This design was run with modified .lib files in place of the original ASAP7 PDK's. Gate delays, capacitances and power were changed (see the excerpt below), so these are not the results of the original ASAP7. The PDK's .lef, .gds and wire RC files are unchanged.

<file path="config.mk">
export PLATFORM = asap7
export DESIGN_NAME = rr_merge_2x1
export DESIGN_NICKNAME = d
export VERILOG_FILES = /design/src/rtl/rr_merge_2x1.sv
export SDC_FILE = /design/constraint.sdc
export NUM_CORES = 1
export LEC_CHECK = 0
export ABC_CLOCK_PERIOD_IN_PS = 420
export BUFFER_PORTS_ARGS = -buffer_cell BUFx2_ASAP7_75t_R
export CORE_MARGIN = 1.5
export CORE_UTILIZATION = 45
export CORNER = WC
export DETAILED_ROUTE_END_ITERATION = 10
export PLACE_DENSITY_LB_ADDON = 0.12
export SETUP_SLACK_MARGIN = 40.0
export SYNTH_ARGS = -nofsm -noshare
export SYNTH_HDL_FRONTEND = slang
export SYNTH_SLANG_ARGS = --single-unit
export WC_NLDM_LIB_FILES = /design/modified/asap7sc7p5t_AO_RVT_SS_nldm_211120.lib /design/modified/asap7sc7p5t_INVBUF_RVT_SS_nldm_220122.lib /design/modified/asap7sc7p5t_OA_RVT_SS_nldm_211120.lib /design/modified/asap7sc7p5t_SIMPLE_RVT_SS_nldm_211120.lib /design/modified/asap7sc7p5t_SEQ_RVT_SS_nldm_220123.lib
</file>
<file path="constraint.sdc">
# times in ps, capacitances in fF
create_clock -name clk -period 420 [get_ports clk]
set_clock_uncertainty 5 [all_clocks]
set_input_delay 42 -clock clk [delete_from_list [all_inputs] [get_ports clk]]
set_output_delay 42 -clock clk [all_outputs]
set_load 1 [all_outputs]
</file>
<file path="src/rtl/rr_merge_2x1.sv">
// Two-input round-robin stream merge. Each cycle the winning source is
// registered into a single-entry output buffer. Ties go to the favoured
// source, and whichever source is served hands the favour to the other.
module rr_merge_2x1 #(
    parameter int unsigned WIDTH = 8
) (
    input  logic             clk,
    input  logic             rst,

    input  logic [WIDTH-1:0] in0_data,
    input  logic             in0_valid,
    output logic             in0_ready,

    input  logic [WIDTH-1:0] in1_data,
    input  logic             in1_valid,
    output logic             in1_ready,

    output logic [WIDTH-1:0] out_data,
    output logic             out_src,
    output logic             out_valid,
    input  logic             out_ready
);

    localparam int unsigned DW = WIDTH;

    // Output buffer and round-robin priority state
    logic [DW-1:0] r_out_data;
    logic          r_out_src;
    logic          r_out_valid;
    logic          r_pri;

    // Next-state values
    logic [DW-1:0] w_out_data_nxt;
    logic          w_out_src_nxt;
    logic          w_out_valid_nxt;
    logic          w_pri_nxt;

    // Handshake decode
    logic          w_load_en;
    logic          w_grant;
    logic          w_take0;
    logic          w_take1;

    // Buffer may load when empty or draining this cycle; grant picks the
    // lone valid source, or the favoured one under contention.
    always_comb begin
        w_load_en = 1'b0;
        w_grant   = 1'b0;
        w_take0   = 1'b0;
        w_take1   = 1'b0;

        // Reset discards any concurrent transfer, so no handshake completes.
        w_load_en = !rst && (!r_out_valid || out_ready);

        if (in0_valid && in1_valid) begin
            w_grant = r_pri;
        end else if (in1_valid) begin
            w_grant = 1'b1;
        end else begin
            w_grant = 1'b0;
        end

        w_take0 = w_load_en && in0_valid && (w_grant == 1'b0);
        w_take1 = w_load_en && in1_valid && (w_grant == 1'b1);
    end

    // Next-state for the output buffer and priority
    always_comb begin
        w_out_data_nxt  = r_out_data;
        w_out_src_nxt   = r_out_src;
        w_out_valid_nxt = r_out_valid;
        w_pri_nxt       = r_pri;

        if (w_take0) begin
            w_out_data_nxt  = in0_data;
            w_out_src_nxt   = 1'b0;
            w_out_valid_nxt = 1'b1;
            w_pri_nxt       = 1'b1;
        end else if (w_take1) begin
            w_out_data_nxt  = in1_data;
            w_out_src_nxt   = 1'b1;
            w_out_valid_nxt = 1'b1;
            w_pri_nxt       = 1'b0;
        end else if (r_out_valid && out_ready) begin
            // Drain only; data and source keep their last values.
            w_out_valid_nxt = 1'b0;
        end
    end

    // State register with synchronous active-high reset
    always_ff @(posedge clk) begin
        if (rst) begin
            r_out_data  <= '0;
            r_out_src   <= 1'b0;
            r_out_valid <= 1'b0;
            r_pri       <= 1'b0;
        end else begin
            r_out_data  <= w_out_data_nxt;
            r_out_src   <= w_out_src_nxt;
            r_out_valid <= w_out_valid_nxt;
            r_pri       <= w_pri_nxt;
        end
    end

    assign in0_ready = w_take0;
    assign in1_ready = w_take1;
    assign out_data  = r_out_data;
    assign out_src   = r_out_src;
    assign out_valid = r_out_valid;

    // Handshake sanity: one winner at most, never a ready without valid,
    // and a stalled buffer stays put.
    a_one_ready: assert property (@(posedge clk) !(in0_ready && in1_ready));
    a_rdy0_vld:  assert property (@(posedge clk) in0_ready |-> in0_valid);
    a_rdy1_vld:  assert property (@(posedge clk) in1_ready |-> in1_valid);
    a_stall_hold: assert property (@(posedge clk) disable iff (rst)
        (out_valid && !out_ready) |=> (out_valid && $stable(out_data) && $stable(out_src)));

endmodule

</file>
<file path="asap7_excerpts/config.mk">
# Some lines of asap7/config.mk
# A value set with ?= is a default, which the design's own settings replace.
export DONT_USE_CELLS          = *x1p*_ASAP7* *xp*_ASAP7*
export DONT_USE_CELLS          += SDF* ICG*
export PLACE_DENSITY ?= 0.60
export MIN_ROUTING_LAYER       ?= M2
export MIN_CLK_ROUTING_LAYER   ?= M4
export MAX_ROUTING_LAYER       ?= M7
</file>
<file path="asap7_excerpts/tech.lef">
# Some lines of asap7/lef/asap7_tech_1x_201209.lef
LAYER M2
  TYPE ROUTING ;
  DIRECTION HORIZONTAL ;
  WIDTH 0.018 ;
  PITCH 0.045 0.036 ;
END M2
LAYER M3
  TYPE ROUTING ;
  DIRECTION VERTICAL ;
  PITCH 0.036 ;
  WIDTH 0.018 ;
END M3
LAYER M4
  TYPE ROUTING ;
  DIRECTION HORIZONTAL ;
  PITCH 0.048 ;
  WIDTH 0.024 ;
END M4
LAYER M5
  TYPE ROUTING ;
  DIRECTION VERTICAL ;
  PITCH 0.048 ;
  WIDTH 0.024 ;
END M5
LAYER M6
  TYPE ROUTING ;
  DIRECTION HORIZONTAL ;
  PITCH 0.064 ;
  WIDTH 0.032 ;
END M6
LAYER M7
  TYPE ROUTING ;
  DIRECTION VERTICAL ;
  PITCH 0.064 ;
  WIDTH 0.032 ;
  TYPE ROUTING ;
  DIRECTION VERTICAL ;
END M7
# Some lines of asap7/lef/asap7sc7p5t_28_R_1x_220121a.lef
SITE asap7sc7p5t
  CLASS CORE ;
  SIZE 0.054 BY 0.270 ;
END asap7sc7p5t
</file>
<file path="asap7_excerpts/setRC.tcl">
# Some lines of asap7/setRC.tcl
# kohm/um and fF/um, for estimates until the routed wires are extracted.
set_layer_rc -layer M2 -resistance 4.62311E-02 -capacitance 1.84542E-01
set_layer_rc -layer M3 -resistance 3.63251E-02 -capacitance 1.53955E-01
set_layer_rc -layer M4 -resistance 2.03083E-02 -capacitance 1.89434E-01
set_layer_rc -layer M5 -resistance 1.93005E-02 -capacitance 1.71593E-01
set_layer_rc -layer M6 -resistance 1.18619E-02 -capacitance 1.76146E-01
set_layer_rc -layer M7 -resistance 1.25311E-02 -capacitance 1.47030E-01
set_wire_rc -signal -resistance 3.23151E-02 -capacitance 1.73323E-01
set_wire_rc -clock -resistance 5.13971E-02 -capacitance 1.44549E-01
</file>
<file path="asap7_excerpts/modified/cells.lib">
/* modified .lib (not the original values) */
/* Excerpt of the modified library that the flow read. Cells: for some kinds of gate, the type with
   the most total area after synthesis of run 1. Some cells of the worst setup path after synthesis
   of run 1 are included. Delay tables are given for some arcs of that path, cut to the rows and
   columns near its slews and loads. Of an arc's conditions, only those that set its delay on the
   path are kept. The other tables are samples, cut to their first index points. All files have the
   units and conditions of the first. Everything else is left out. */
/* /design/modified/asap7sc7p5t_AO_RVT_SS_nldm_211120.lib (modified) */
library (asap7sc7p5t_AO_RVT_SS_nldm_211120) {
  delay_model : table_lookup;
  capacitive_load_unit (1,ff);
  leakage_power_unit : "1pW";
  time_unit : "1ps";
  voltage_unit : "1V";
  nom_voltage : 0.63;
  lu_table_template (delay_template_7x7_x1) {
    variable_1 : input_net_transition;
    variable_2 : total_output_net_capacitance;
  }
  power_lut_template (power_template_7x7_x1) {
    variable_1 : input_transition_time;
    variable_2 : total_output_net_capacitance;
  }
  cell (AOI21x1_ASAP7_75t_R) {
    area : 0.11664;
    leakage_power () {
      value : 1591.72;
    }
    pin (Y) {
      direction : output;
      function : "(!A1 * !B) + (!A2 * !B)";
      timing () {
        related_pin : "A2";
        timing_sense : negative_unate;
        timing_type : combinational;
        cell_rise (delay_template_7x7_x1) {
          index_1 ("10, 20, 40");
          index_2 ("0.36, 0.72");
          values ( \
            "12.934, 15.1164", \
            "15.2743, 17.5046", \
            "18.564, 21.2432" \
          );
        }
      }
      internal_power () {
        related_pin : "B";
        when : "(!A1 * !A2)";
        rise_power (power_template_7x7_x1) {
          index_1 ("5, 10, 20");
          index_2 ("0.36, 0.72, 1.44");
          values ( \
            "0.188613, 0.190922, 0.193169", \
            "0.185362, 0.186587, 0.189766", \
            "0.181611, 0.182817, 0.184221" \
          );
        }
      }
    }
    pin (A1) {
      direction : input;
      capacitance : 0.802971;
      rise_capacitance : 0.796232;
      fall_capacitance : 0.802971;
    }
    pin (A2) {
      direction : input;
      capacitance : 0.690575;
      rise_capacitance : 0.690575;
      fall_capacitance : 0.68882;
    }
    pin (B) {
      direction : input;
      capacitance : 0.831753;
      rise_capacitance : 0.831753;
      fall_capacitance : 0.830107;
    }
  }
}
/* /design/modified/asap7sc7p5t_INVBUF_RVT_SS_nldm_220122.lib (modified) */
library (asap7sc7p5t_INVBUF_RVT_SS_nldm_211120) {
  lu_table_template (delay_template_7x7_x1) {
    variable_1 : input_net_transition;
    variable_2 : total_output_net_capacitance;
  }
  cell (BUFx6f_ASAP7_75t_R) {
    area : 0.1458;
    leakage_power () {
      value : 3281.47;
    }
    pin (Y) {
      direction : output;
      function : "A";
      timing () {
        related_pin : "A";
        timing_sense : positive_unate;
        timing_type : combinational;
        cell_fall (delay_template_7x7_x1) {
          index_1 ("10, 20, 40");
          index_2 ("5.76, 11.52, 23.04");
          values ( \
            "25.4924, 30.4619, 39.3661", \
            "28.6513, 33.6759, 42.5716", \
            "34.7956, 39.7939, 48.6578" \
          );
        }
      }
    }
    pin (A) {
      direction : input;
      capacitance : 1.01851;
      rise_capacitance : 1.01851;
      fall_capacitance : 1.0174;
    }
  }
  cell (INVx1_ASAP7_75t_R) {
    area : 0.04374;
    leakage_power () {
      value : 714.23;
    }
    pin (Y) {
      direction : output;
      function : "!A";
      timing () {
        related_pin : "A";
        timing_sense : negative_unate;
        timing_type : combinational;
        cell_rise (delay_template_7x7_x1) {
          index_1 ("5, 10");
          index_2 ("0.72, 1.44, 2.88");
          values ( \
            "6.95522, 10.2363, 16.7151", \
            "8.19385, 11.4976, 17.9838" \
          );
        }
      }
    }
    pin (A) {
      direction : input;
      capacitance : 0.434075;
      rise_capacitance : 0.434075;
      fall_capacitance : 0.433584;
    }
  }
}
/* /design/modified/asap7sc7p5t_OA_RVT_SS_nldm_211120.lib (modified) */
library (asap7sc7p5t_OA_RVT_SS_nldm_211120) {
  lu_table_template (delay_template_7x7_x1) {
    variable_1 : input_net_transition;
    variable_2 : total_output_net_capacitance;
  }
  power_lut_template (power_template_7x7_x1) {
    variable_1 : input_transition_time;
    variable_2 : total_output_net_capacitance;
  }
  cell (OA21x2_ASAP7_75t_R) {
    area : 0.10206;
    leakage_power () {
      value : 1796.89;
    }
    pin (Y) {
      direction : output;
      function : "(A1 * B) + (A2 * B)";
      timing () {
        related_pin : "B";
        timing_sense : positive_unate;
        timing_type : combinational;
        when : "(A1 * !A2)";
        cell_rise (delay_template_7x7_x1) {
          index_1 ("20, 40");
          index_2 ("1.44, 2.88");
          values ( \
            "24.6666, 28.7223", \
            "28.1312, 32.1845" \
          );
        }
      }
      internal_power () {
        related_pin : "B";
        when : "(!A1 * A2)";
        rise_power (power_template_7x7_x1) {
          index_1 ("5, 10, 20");
          index_2 ("1.44, 2.88, 5.76");
          values ( \
            "0.132148, 0.137953, 0.143362", \
            "0.130299, 0.1359, 0.141401", \
            "0.127176, 0.132248, 0.137742" \
          );
        }
      }
    }
    pin (A1) {
      direction : input;
      capacitance : 0.436054;
      rise_capacitance : 0.432081;
      fall_capacitance : 0.436054;
    }
    pin (A2) {
      direction : input;
      capacitance : 0.461485;
      rise_capacitance : 0.461485;
      fall_capacitance : 0.460823;
    }
    pin (B) {
      direction : input;
      capacitance : 0.451867;
      rise_capacitance : 0.451867;
      fall_capacitance : 0.446715;
    }
  }
}
/* /design/modified/asap7sc7p5t_SIMPLE_RVT_SS_nldm_211120.lib (modified) */
library (asap7sc7p5t_SIMPLE_RVT_SS_nldm_211120) {
  lu_table_template (delay_template_7x7_x1) {
    variable_1 : input_net_transition;
    variable_2 : total_output_net_capacitance;
  }
  cell (AND3x1_ASAP7_75t_R) {
    area : 0.08748;
    leakage_power () {
      value : 1115.77;
    }
    pin (Y) {
      direction : output;
      function : "(A * B * C)";
      timing () {
        related_pin : "A";
        timing_sense : positive_unate;
        timing_type : combinational;
        cell_rise (delay_template_7x7_x1) {
          index_1 ("5, 10, 20");
          index_2 ("0.72, 1.44");
          values ( \
            "27.1849, 32.1303", \
            "28.2111, 33.1272", \
            "30.5632, 35.4939" \
          );
        }
      }
    }
    pin (A) {
      direction : input;
      capacitance : 0.625482;
      rise_capacitance : 0.623632;
      fall_capacitance : 0.625482;
    }
    pin (B) {
      direction : input;
      capacitance : 0.582692;
      rise_capacitance : 0.582692;
      fall_capacitance : 0.572262;
    }
    pin (C) {
      direction : input;
      capacitance : 0.581791;
      rise_capacitance : 0.581791;
      fall_capacitance : 0.569346;
    }
  }
  cell (NAND2x1_ASAP7_75t_R) {
    area : 0.08748;
    leakage_power () {
      value : 968.905;
    }
    pin (Y) {
      direction : output;
      function : "(!A) + (!B)";
      timing () {
        related_pin : "A";
        timing_sense : negative_unate;
        timing_type : combinational;
        cell_rise (delay_template_7x7_x1) {
          index_1 ("5, 10, 20");
          index_2 ("0.72, 1.44");
          values ( \
            "14.9452, 19.6842", \
            "16.5869, 21.3665", \
            "20.119, 24.8696" \
          );
        }
      }
    }
    pin (A) {
      direction : input;
      capacitance : 1.05438;
      rise_capacitance : 1.05438;
      fall_capacitance : 1.01736;
    }
    pin (B) {
      direction : input;
      capacitance : 1.05387;
      rise_capacitance : 1.05376;
      fall_capacitance : 1.05387;
    }
  }
  cell (NOR2x2_ASAP7_75t_R) {
    area : 0.1458;
    leakage_power () {
      value : 2867.36;
    }
    pin (Y) {
      direction : output;
      function : "(!A * !B)";
      timing () {
        related_pin : "A";
        timing_sense : negative_unate;
        timing_type : combinational;
        cell_fall (delay_template_7x7_x1) {
          index_1 ("40, 80");
          index_2 ("1.44, 2.88");
          values ( \
            "20.6657, 24.831", \
            "28.4621, 34.0479" \
          );
        }
      }
    }
    pin (A) {
      direction : input;
      capacitance : 1.71962;
      rise_capacitance : 1.67061;
      fall_capacitance : 1.71962;
    }
    pin (B) {
      direction : input;
      capacitance : 1.83086;
      rise_capacitance : 1.83086;
      fall_capacitance : 1.82847;
    }
  }
  cell (OR2x2_ASAP7_75t_R) {
    area : 0.08748;
    leakage_power () {
      value : 1574.88;
    }
    pin (Y) {
      direction : output;
      function : "(A) + (B)";
    }
    pin (A) {
      direction : input;
      capacitance : 0.392618;
      rise_capacitance : 0.385654;
      fall_capacitance : 0.392618;
    }
    pin (B) {
      direction : input;
      capacitance : 0.404061;
      rise_capacitance : 0.404061;
      fall_capacitance : 0.403226;
    }
  }
  cell (OR3x2_ASAP7_75t_R) {
    area : 0.10206;
    pin (Y) {
      direction : output;
      function : "(A) + (B) + (C)";
      timing () {
        related_pin : "B";
        timing_sense : positive_unate;
        timing_type : combinational;
        cell_fall (delay_template_7x7_x1) {
          index_1 ("20, 40");
          index_2 ("1.44, 2.88, 5.76");
          values ( \
            "45.082, 50.2188, 58.3414", \
            "48.4662, 53.6067, 61.733" \
          );
        }
      }
    }
    pin (A) {
      direction : input;
      capacitance : 0.456284;
      rise_capacitance : 0.456284;
      fall_capacitance : 0.455486;
    }
    pin (B) {
      direction : input;
      capacitance : 0.422271;
      rise_capacitance : 0.416346;
      fall_capacitance : 0.422271;
    }
    pin (C) {
      direction : input;
      capacitance : 0.446786;
      rise_capacitance : 0.439752;
      fall_capacitance : 0.446786;
    }
  }
}
/* /design/modified/asap7sc7p5t_SEQ_RVT_SS_nldm_220123.lib (modified) */
library (asap7sc7p5t_SEQ_RVT_SS_nldm_220123) {
  lu_table_template (delay_template_7x7) {
    variable_1 : input_net_transition;
    variable_2 : total_output_net_capacitance;
  }
  power_lut_template (passive_power_template_7x1) {
    variable_1 : input_transition_time;
  }
  cell (DFFHQNx1_ASAP7_75t_R) {
    area : 0.2916;
    leakage_power () {
      value : 1637.08;
    }
    pin (QN) {
      direction : output;
      function : "IQN";
      timing () {
        related_pin : "CLK";
        timing_sense : non_unate;
        timing_type : rising_edge;
        cell_rise (delay_template_7x7) {
          index_1 ("5, 10, 20");
          index_2 ("1.44, 2.88");
          values ( \
            "84.1882, 97.9515", \
            "86.1702, 99.94", \
            "90.213, 103.978" \
          );
        }
      }
    }
    pin (CLK) {
      direction : input;
      capacitance : 0.35731;
      rise_capacitance : 0.357254;
      fall_capacitance : 0.35731;
      internal_power () {
        when : "(!D * !QN)";
        fall_power (passive_power_template_7x1) {
          index_1 ("5, 10");
          values ( \
            "0.419711, 0.417755" \
          );
        }
      }
    }
    pin (D) {
      direction : input;
      capacitance : 0.419781;
      rise_capacitance : 0.419781;
      fall_capacitance : 0.414926;
    }
    ff (IQN,IQNN) {
      clocked_on : "CLK";
      next_state : "!D";
    }
  }
}
</file>
# results with the modified .lib
The excerpt's cells in the synthesized netlist of run 1
instances and area
  library cell                  count  area of all instances (µm²)
  DFFHQNx1                      11     3.208
  OA21x2                        16     1.633
  AOI21x1                       9      1.050
  INVx1                         13     0.569
  BUFx6f                        3      0.437
  NOR2x2                        2      0.292
  OR2x2                         2      0.175
  OR3x2                         1      0.102
  AND3x1                        1      0.087
  NAND2x1                       1      0.087
  types not in the excerpt (6)  27     2.668
  all cells                     86     10.308

Cell delays on the worst setup path before layout of run 1
OpenSTA, ideal clock, no wires.

start of the path
  path type = register to register
  launch clock arrival = 0.0 ps

arcs
  library cell  arc      edges       slew at the input (ps)  fanout  load capacitance (fF)  cell delay (ps)
  DFFHQNx1      CLK->QN  rise->rise  0.0                     3       2.49                   92.2
  NOR2x2        A->Y     rise->fall  58.9                    3       2.65                   28.4
  OR3x2         B->Y     fall->fall  28.0                    7       3.49                   53.3
  BUFx6f        A->Y     fall->fall  27.1                    10      6.34                   31.3
  AOI21x1       A2->Y    fall->rise  16.2                    1       0.45                   14.9
  OA21x2        B->Y     rise->rise  24.5                    1       0.42                   22.6

at the end point
  data arrival time = 242.8 ps
  required time = 385.3 ps
  path slack = 142.5 ps

# results with the modified .lib
==> results.yml, run 1 <==
layout:
  utilization_pct: 60.3
  diodes: 0
  syn_to_final_growth_pct: 27.6
  fillers: 160
  final_nets: 137
  drive_gt1_share_pct: 56.5
sta:
  setup_viol: 0
  finalSetupTns_ps: 0
  rsz0062_at_grt: "no"
  finalWorstSetupSlack_ps: 57.6
  worst_slew_pin_slew_ps: 97.4
  fin_crit_sh_pct: 86.3
  slew_headroom_pct: 69.6
  fin_crit_ps: 362
  slew_viol_final: 0
  fmax_mhz: 2760
  hold_viol: 0
drt:
  vias_per_cell: 5.60
  wl_m4_um: 16
  top_layer_used: "M5"
  dr.first_iter.drc_count: 15
  wl_m3_um: 93
  post_drt_wl_per_cell_um: 1.45
  num_vias: 835
  drt-m2-wl_um: 84
  post-route-drc-count: 0
  final_antenna_net_count: 0
  first_pass_iters: 2
  finalWirelength_um: 216
cts:
  cts_root_buffer: "BUFx2"
  hold_buffers: 0
  cts_resized: 0
  cts_buffers: 3
  cts.sinks: 11
  clock_latency_ps: 50
  h-tree-depth: 1
  cts_setup_buffers: 0
  cts_tree: "built"
  clock_path_buffers: 2
  clk_pin_slew_ps: 26
placed_design:
  pre_cts_slack_ps: 117
  place.gp.congestion: 0.497
  dp_hpwl_um: 178
  port_buffers: 32
power_and_ir_drop:
  p_per_area_nw_per_um2: 4860
  power_mw: 0.0639
  worst_ir_drop_vdd_v: 0.00162
  p_leak_nw: 105
synthesis:
  ys_seq_area_share_pct: 31.1
  ys_warn_count: 1
  synthCells: 86
  syn_nets: 107
  synth_seq_cells: 11
  syn_area_sq_um: 10.3
  synth_cell_types: 16
  avgSynthCellArea_sq_um: 0.120
floorplanning:
  core-area_sq_um: 21.8
  die_area_sq_um: 60.6
  rows: 17
  io_pins: 33
  die_h_um: 7.79
  initial_core_util_pct: 47.3
  die_w_um: 7.79
flow_run:
  cap_violations: 0
critical_path:
  required_ps: 373
  max_stage_delay_ps: 122
  path_max_fanout: 10
  cpMaxStageDelayCell: "DFFHQNx1"
  cp_cell_sequence: "INVx1 > AO21x1 > NOR2x1 > BUFx2"
  crit_type: "flop to output pin"
  critPathCaptureType: "output pin"
  worstSetupStartpointType: "flop"
  cp.arrival_ps: 315
  crit_family: "flip-flops"
  cp_num_buf_inv: 2
global_route:
  grt_overflow: 0
  grt_pass1_wl_um: 348
  grt_pass1_vias: 876
  grt_max_degree: 17
  grt_util_all_layers_pct: 4.52
worst_hold_path:
  hp-class: "input pin to flop"
status:
  status: "completed"
==> logic make-up after synthesis <==
family / share of synthesized area (%)
simple gates: 9.76
flops: 31.1
compound gates: 46.4
buf+inv: 12.7
==> stage by stage <==
| stage | area, sq um | std cells | hold WS, ps |
|---|---|---|---|
| 3_3_place_gp | 12.9 | 145 | 75.2 |
| 3_5_place_dp | 12.9 | 145 | 76.3 |
| 2_1_floorplan | 10.3 | 86 | 44.2 |
| 6_report | 13.2 | 149 | 18.3 |
| 5_1_grt | 13.2 | 149 | 17.9 |
| 4_1_cts | 13.2 | 149 | 16.9 |
==> cell usage in the layout (no fill, tap or decap) <==
cell      count
BUFx2        35
OA21x2       16
INVx1        14
DFFHQNx1     11
AO21x1       10
OA211x2       9
AOI21x1       9
NOR2x1        3
NOR2x2        2
OR2x2         2
OR3x2         1
NAND2x1       1
AND3x1        1
AOI211x1      1
==> where the power goes <==
group	internal [mW]	switching, mW	total, mW
logic	0.0129	0.00718	0.0202
registers	0.0251	0.00148	0.0266
clock network	0.00997	0.00716	0.0171
total	0.0480	0.0158	0.0639
==> cell usage after synthesis, drive strengths merged <==
cell type / instances / area share (%)
OA21: 16 / 16
INV: 13 / 5.5
DFFHQN: 11 / 31
AO21: 10 / 8.5
AOI21: 9 / 10
OA211: 9 / 10
BUF: 7 / 7.2
NOR2: 5 / 5.4
OR2: 2 / 1.7
AND3: 1 / 0.85
AOI211: 1 / 1.7
NAND2: 1 / 0.85
OR3: 1 / 0.99
==> routing by layer <==
| layer | global-route usage [%] | up-vias |
|---|---|---|
| M1 | - | 352 |
| M2 | 8.64 | 422 |
| M3 | 8.38 | 41 |
| M4 | 2.36 | 20 |
| M5 | 2.96 | 0 |
| M6 | 0 | 0 |
| M7 | 0 | - |
==> worst register-to-register path: cells and delay by family (launching register included) <==
family | cells | stage delay (ps)
buffers and inverters | 1 | 28
AOI/OAI and AO/OA | 3 | 114
DFF | 1 | 122
==> area by class of cell <==
type                    count  area (sq um)  share of cell area [%]
multi-input cells          55          5.79                    44.0
flip-flops and latches     11          3.21                    24.4
repair buffers             32          2.33                    17.7
well taps                  34         0.991                    7.54
inverters                  13         0.569                    4.32
clock buffers               3         0.219                    1.66
clock inverters             1        0.0437                   0.333
==> worst paths after layout <==
check                                 start           to  slack, ps  cells past startpoint
worst max-delay path                  r_pri    in0_ready         58                      4
worst min-delay path              in1_valid    out_valid         18                      3
worst max register to register        r_pri  out_data[1]        133                      4
worst min register to register  out_data[5]  out_data[5]         89                      2
==> registers in the layout, summed over array words and instances (netlist names) <==
name,flops
out_data,8
out_src,1
out_valid,1
r_pri,1
Note: power is estimated with default switching activity, not from simulation.
==> inputs of run 2 (changes only) <==
- BUFFER_PORTS_ARGS: -buffer_cell BUFx2_ASAP7_75t_R -> -buffer_cell BUFx4_ASAP7_75t_R
- CTS_BUF_LIST: default -> BUFx4_ASAP7_75t_R
# results with the modified .lib
==> run 2 against run 1 <==
Sequential power barely moved. First-iteration DRC count rose by 67%. Via count rose by 1.1%. Global-route usage rose by 0.17 points. Clock power rose by 42%. Wire length rose by 7.4%. Worst setup slack improved by 4.0 ps. Non-clock buffer count rose by 3. Utilization rose by 5.9 points.
==> results.yml, run 2 (synthesized netlist as in run 1, its figures left out) <==
sta:
  slew_viol_final: 0
  finalSetupTns_ps: 0
  fmax_mhz: 2790
  rsz0062_at_grt: "no"
  fin_crit_sh_pct: 85.4
  hold_ws_ps: 12.2
  slew_headroom_pct: 72.6
  fin_crit_ps: 358
  setup_viol: 0
  worst_slew_pin_slew_ps: 87.6
  hold_viol: 0
layout:
  largest_register_ffs: 8
  diodes: 0
  fillers: 123
  drive_gt1_share_pct: 57.6
  final_cell_mix: "35 x BUFx4, 16 x OA21x2, 14 x INVx1"
  final_nets: 140
  final_common_cell: "BUFx4"
  syn_to_final_growth_pct: 40.0
  register_area_sq_um: 3.21
  multiInputGateArea_sq_um: 5.79
drt:
  first_pass_iters: 3
  finalWirelength_um: 232
  dr.first_iter.drc_count: 25
  post_drt_wl_per_cell_um: 1.53
  vias_per_cell: 5.55
  final_antenna_net_count: 0
  wl_m3_um: 106
  drt-m2-wl_um: 78
  wl_m4_um: 25
  num_vias: 844
  post-route-drc-count: 0
power_and_ir_drop:
  worst_ir_drop_vdd_v: 0.00238
  p_leak_nw: 126
  p_per_area_nw_per_um2: 5330
placed_design:
  place.gp.congestion: 0.504
  port_buffers: 32
  dp_hpwl_um: 178
floorplanning:
  die_area_sq_um: 60.6
  io_pins: 33
  rows: 17
  die_w_um: 7.79
  core-area_sq_um: 21.8
  die_h_um: 7.79
  initial_core_util_pct: 47.3
cts:
  cts_resized: 0
  clock_path_buffers: 2
  cts.sinks: 11
  h-tree-depth: 1
  cts_buffers: 3
  hold_buffers: 0
  clock_latency_ps: 59
  cts_setup_buffers: 0
  clk_pin_slew_ps: 20
  cts_root_buffer: "BUFx4"
  cts_tree: "built"
critical_path:
  critPathCaptureType: "output pin"
  cp.arrival_ps: 311
  path_max_fanout: 9
  worstSetupStartpointType: "flop"
  crit_type: "flop to output pin"
  regToRegSetupSlack_ps: 144
  required_ps: 373
global_route:
  grt_pass1_vias: 820
  grt_max_degree: 17
  grt_util_all_layers_pct: 4.69
  grt_pass1_wl_um: 359
  grt_overflow: 0
status:
  status: "completed"
flow_run:
  cap_violations: 0
worst_hold_path:
  hp-class: "input pin to flop"
run 2: cell types whose count changed in the layout (fill, tap and decap cells not counted):
cell and delta:
BUFx4 +35, BUFx3 +3, BUFx2 -35
run 2: path summary, 6_finish.rpt:
check                            startpoint           to  cells past startpoint
worst max register to register    out_valid  out_data[4]                      4
worst min register to register  out_data[3]  out_data[3]                      2
worst min-delay path                    rst    out_valid                      2
worst max-delay path                  r_pri    in0_ready                      4
run 2: worst max-delay path, stage by stage (launching register included):
cell and delay, ps:
DFFHQNx1 106, INVx1 24, AO21x1 60, NOR2x1 23
BUFx4 38
run 2: power by group:
group          switching (mW)  total (mW)  internal (mW)  leakage, nW
Clock                 0.00718      0.0242         0.0171         3.23
Sequential            0.00132      0.0265         0.0252         16.1
Combinational         0.00763      0.0262         0.0185          107
Total                  0.0161      0.0770         0.0607          126
run 2: metrics by stage:
stage          utilization (%)  total power [mW]  instances  area, sq um  worst slack, ps
2_1_floorplan                -            0.0419         86         10.3              142
3_3_place_gp              63.4            0.0521        145         13.8              114
3_5_place_dp              63.4            0.0522        145         13.8              111
4_1_cts                   65.0            0.0760        149         14.2             43.5
5_1_grt                   66.2            0.0794        152         14.4             50.9
6_report                  66.2            0.0770        152         14.4             61.5
run 2: final cells by class:
cell class | instances | share of cell area (%)
Inverter | 13 | 3.94
Tap cell | 34 | 6.87
Sequential cell | 11 | 22.2
Clock inverter | 1 | 0.303
Multi-Input combinational cell | 55 | 40.1
Timing Repair Buffer | 35 | 24.4
Clock buffer | 3 | 2.12
run 2: routing by layer:
| layer | share of wire (%) | global-route usage, % |
|---|---|---|
| M7 | 0 | 0 |
| M6 | 0 | 0 |
| M5 | 9.1 | 2.82 |
| M4 | 11 | 2.57 |
| M3 | 46 | 8.80 |
| M2 | 34 | 8.94 |
==> inputs of run 3 (changes only) <==
- ABC_CLOCK_PERIOD_IN_PS: 420 -> 345
- CORE_UTILIZATION: 45 -> 35
- clock period: 420 -> 345 ps (I/O delays scaled with it)
# results with the modified .lib
==> run 3 against run 2 <==
Die area up 17%. Wire length up 2.6%. Clock power up 24%. Worst setup slack worse by 25 ps. Via count up 4.5%. Utilization down 12 points. Register-to-register slack worse by 74 ps. Global-route usage down 0.39 points. Cell count up 4.6%. Flip-flop and latch count unchanged. Sequential share of layout area down 0.88 points. Critical path depth unchanged.
==> results.yml, run 3 (synthesized netlist as in run 1, its figures left out) <==
status:
  status: "completed"
power_and_ir_drop:
  worst_ir_drop_vdd_v: 0.00315
  p_leak_nw: 133
  power_mw: 0.0963
  p_per_area_nw_per_um2: 6410
drt:
  first_pass_iters: 2
  finalWirelength_um: 238
  dr.first_iter.drc_count: 13
  post-route-drc-count: 0
  final_antenna_net_count: 0
  num_vias: 882
  post_drt_wl_per_cell_um: 1.50
  vias_per_cell: 5.55
critical_path:
  cp.arrival_ps: 269
  path_max_fanout: 3
  required_ps: 306
  critPathCaptureType: "output pin"
  crit_type: "flop to output pin"
  worstSetupStartpointType: "flop"
layout:
  largest_register_ffs: 8
  final_common_cell: "BUFx4"
  drive_gt1_share_pct: 60.3
  final_nets: 143
  final_cell_mix: "33 x BUFx4, 16 x OA21x2, 14 x INVx1"
  diodes: 0
  multiInputGateArea_sq_um: 5.95
  register_area_sq_um: 3.21
  fillers: 158
  syn_to_final_growth_pct: 45.8
cts:
  hold_buffers: 0
  h-tree-depth: 1
  cts_buffers: 3
  cts_tree: "built"
  clk_pin_slew_ps: 21
  cts_root_buffer: "BUFx4"
  clock_path_buffers: 2
  clock_latency_ps: 60
  cts.sinks: 11
sta:
  slew_viol_final: 0
  worst_slew_pin_slew_ps: 70.4
  fin_crit_ps: 309
  fin_crit_sh_pct: 89.5
  setup_viol: 0
  finalSetupTns_ps: 0
  hold_viol: 0
  fmax_mhz: 3240
  slew_headroom_pct: 78.0
  rsz0062_at_grt: "yes"
floorplanning:
  die_w_um: 8.43
  die_h_um: 8.43
  io_pins: 33
  die_area_sq_um: 71.0
  core-area_sq_um: 27.7
  initial_core_util_pct: 37.2
  rows: 19
worst_hold_path:
  hp-class: "input pin to flop"
placed_design:
  place.gp.congestion: 0.502
  port_buffers: 32
  dp_hpwl_um: 185
global_route:
  grt_pass1_wl_um: 382
  grt_util_all_layers_pct: 4.30
  grt_pass1_vias: 891
  grt_max_degree: 17
  grt_overflow: 0
flow_run:
  cap_violations: 0
## run 3: cell type report
| class | count | area share (%) |
|---|---|---|
| Timing Repair Buffer | 38 | 25.6 |
| Sequential cell | 11 | 21.3 |
| Clock buffer | 3 | 2.04 |
| Multi-Input combinational cell | 55 | 39.6 |
| Inverter | 13 | 3.78 |
| Clock inverter | 1 | 0.291 |
| Tap cell | 38 | 7.37 |
## run 3: path summary, 6_finish.rpt
| path | startpoint | endpoint | slack [ps] | depth (start not counted) |
|---|---|---|---|---|
| hold / removal | rst | out_valid | 4 | 2 |
| setup / recovery | out_valid | in1_ready | 36 | 4 |
| hold reg to reg | out_data[7] | out_data[7] | 88 | 2 |
| setup reg to reg | out_valid | out_data[4] | 71 | 4 |
## run 3: critical path: stages, from the launching register on
cell      delay, ps
DFFHQNx1        100
NOR2x2           28
NOR2x2           16
OA211x2          41
BUFx6f           23
## run 3: report_power, final
part           switching, mW  total [mW]  internal (mW)
clock network        0.00925      0.0300         0.0208
registers            0.00143      0.0321         0.0306
logic                0.00987      0.0342         0.0242
total                 0.0206      0.0963         0.0756
## run 3: timing repair
| item | 4_1_cts | 5_1_grt |
|---|---|---|
| gates cloned | 0 | 0 |
| pin swaps | 4 | 1 |
| setup endpoints to repair | 2 | 2 |
| setup buffers | 4 | 1 |
| resized for setup | 5 | 1 |
## run 3: layer usage
metal  part of all wire, %  up-vias  GRT usage [%]  routed length, um
M1                       -      364              -                  -
M2                      34      446           7.83                 82
M3                      47       51           8.68                111
M4                     9.7       21           2.54                 23
M5                     8.8        0           2.04                 21
M6                       0        0              0                  0
M7                       0        -              0                  0
## run 3: stage by stage
stage               cells  util [%]  setup slack, ps  hold slack (ps)  area, sq um
floorplan              86         -             67.5             36.7         10.3
finish                159      54.3             36.2             4.44         15.0
global route          159      54.3             29.7             6.45         15.0
CTS                   158      53.7             34.4             3.74         14.9
detailed placement    150      50.6             67.0             70.0         14.0
global placement      150      50.6             71.8             69.2         14.0
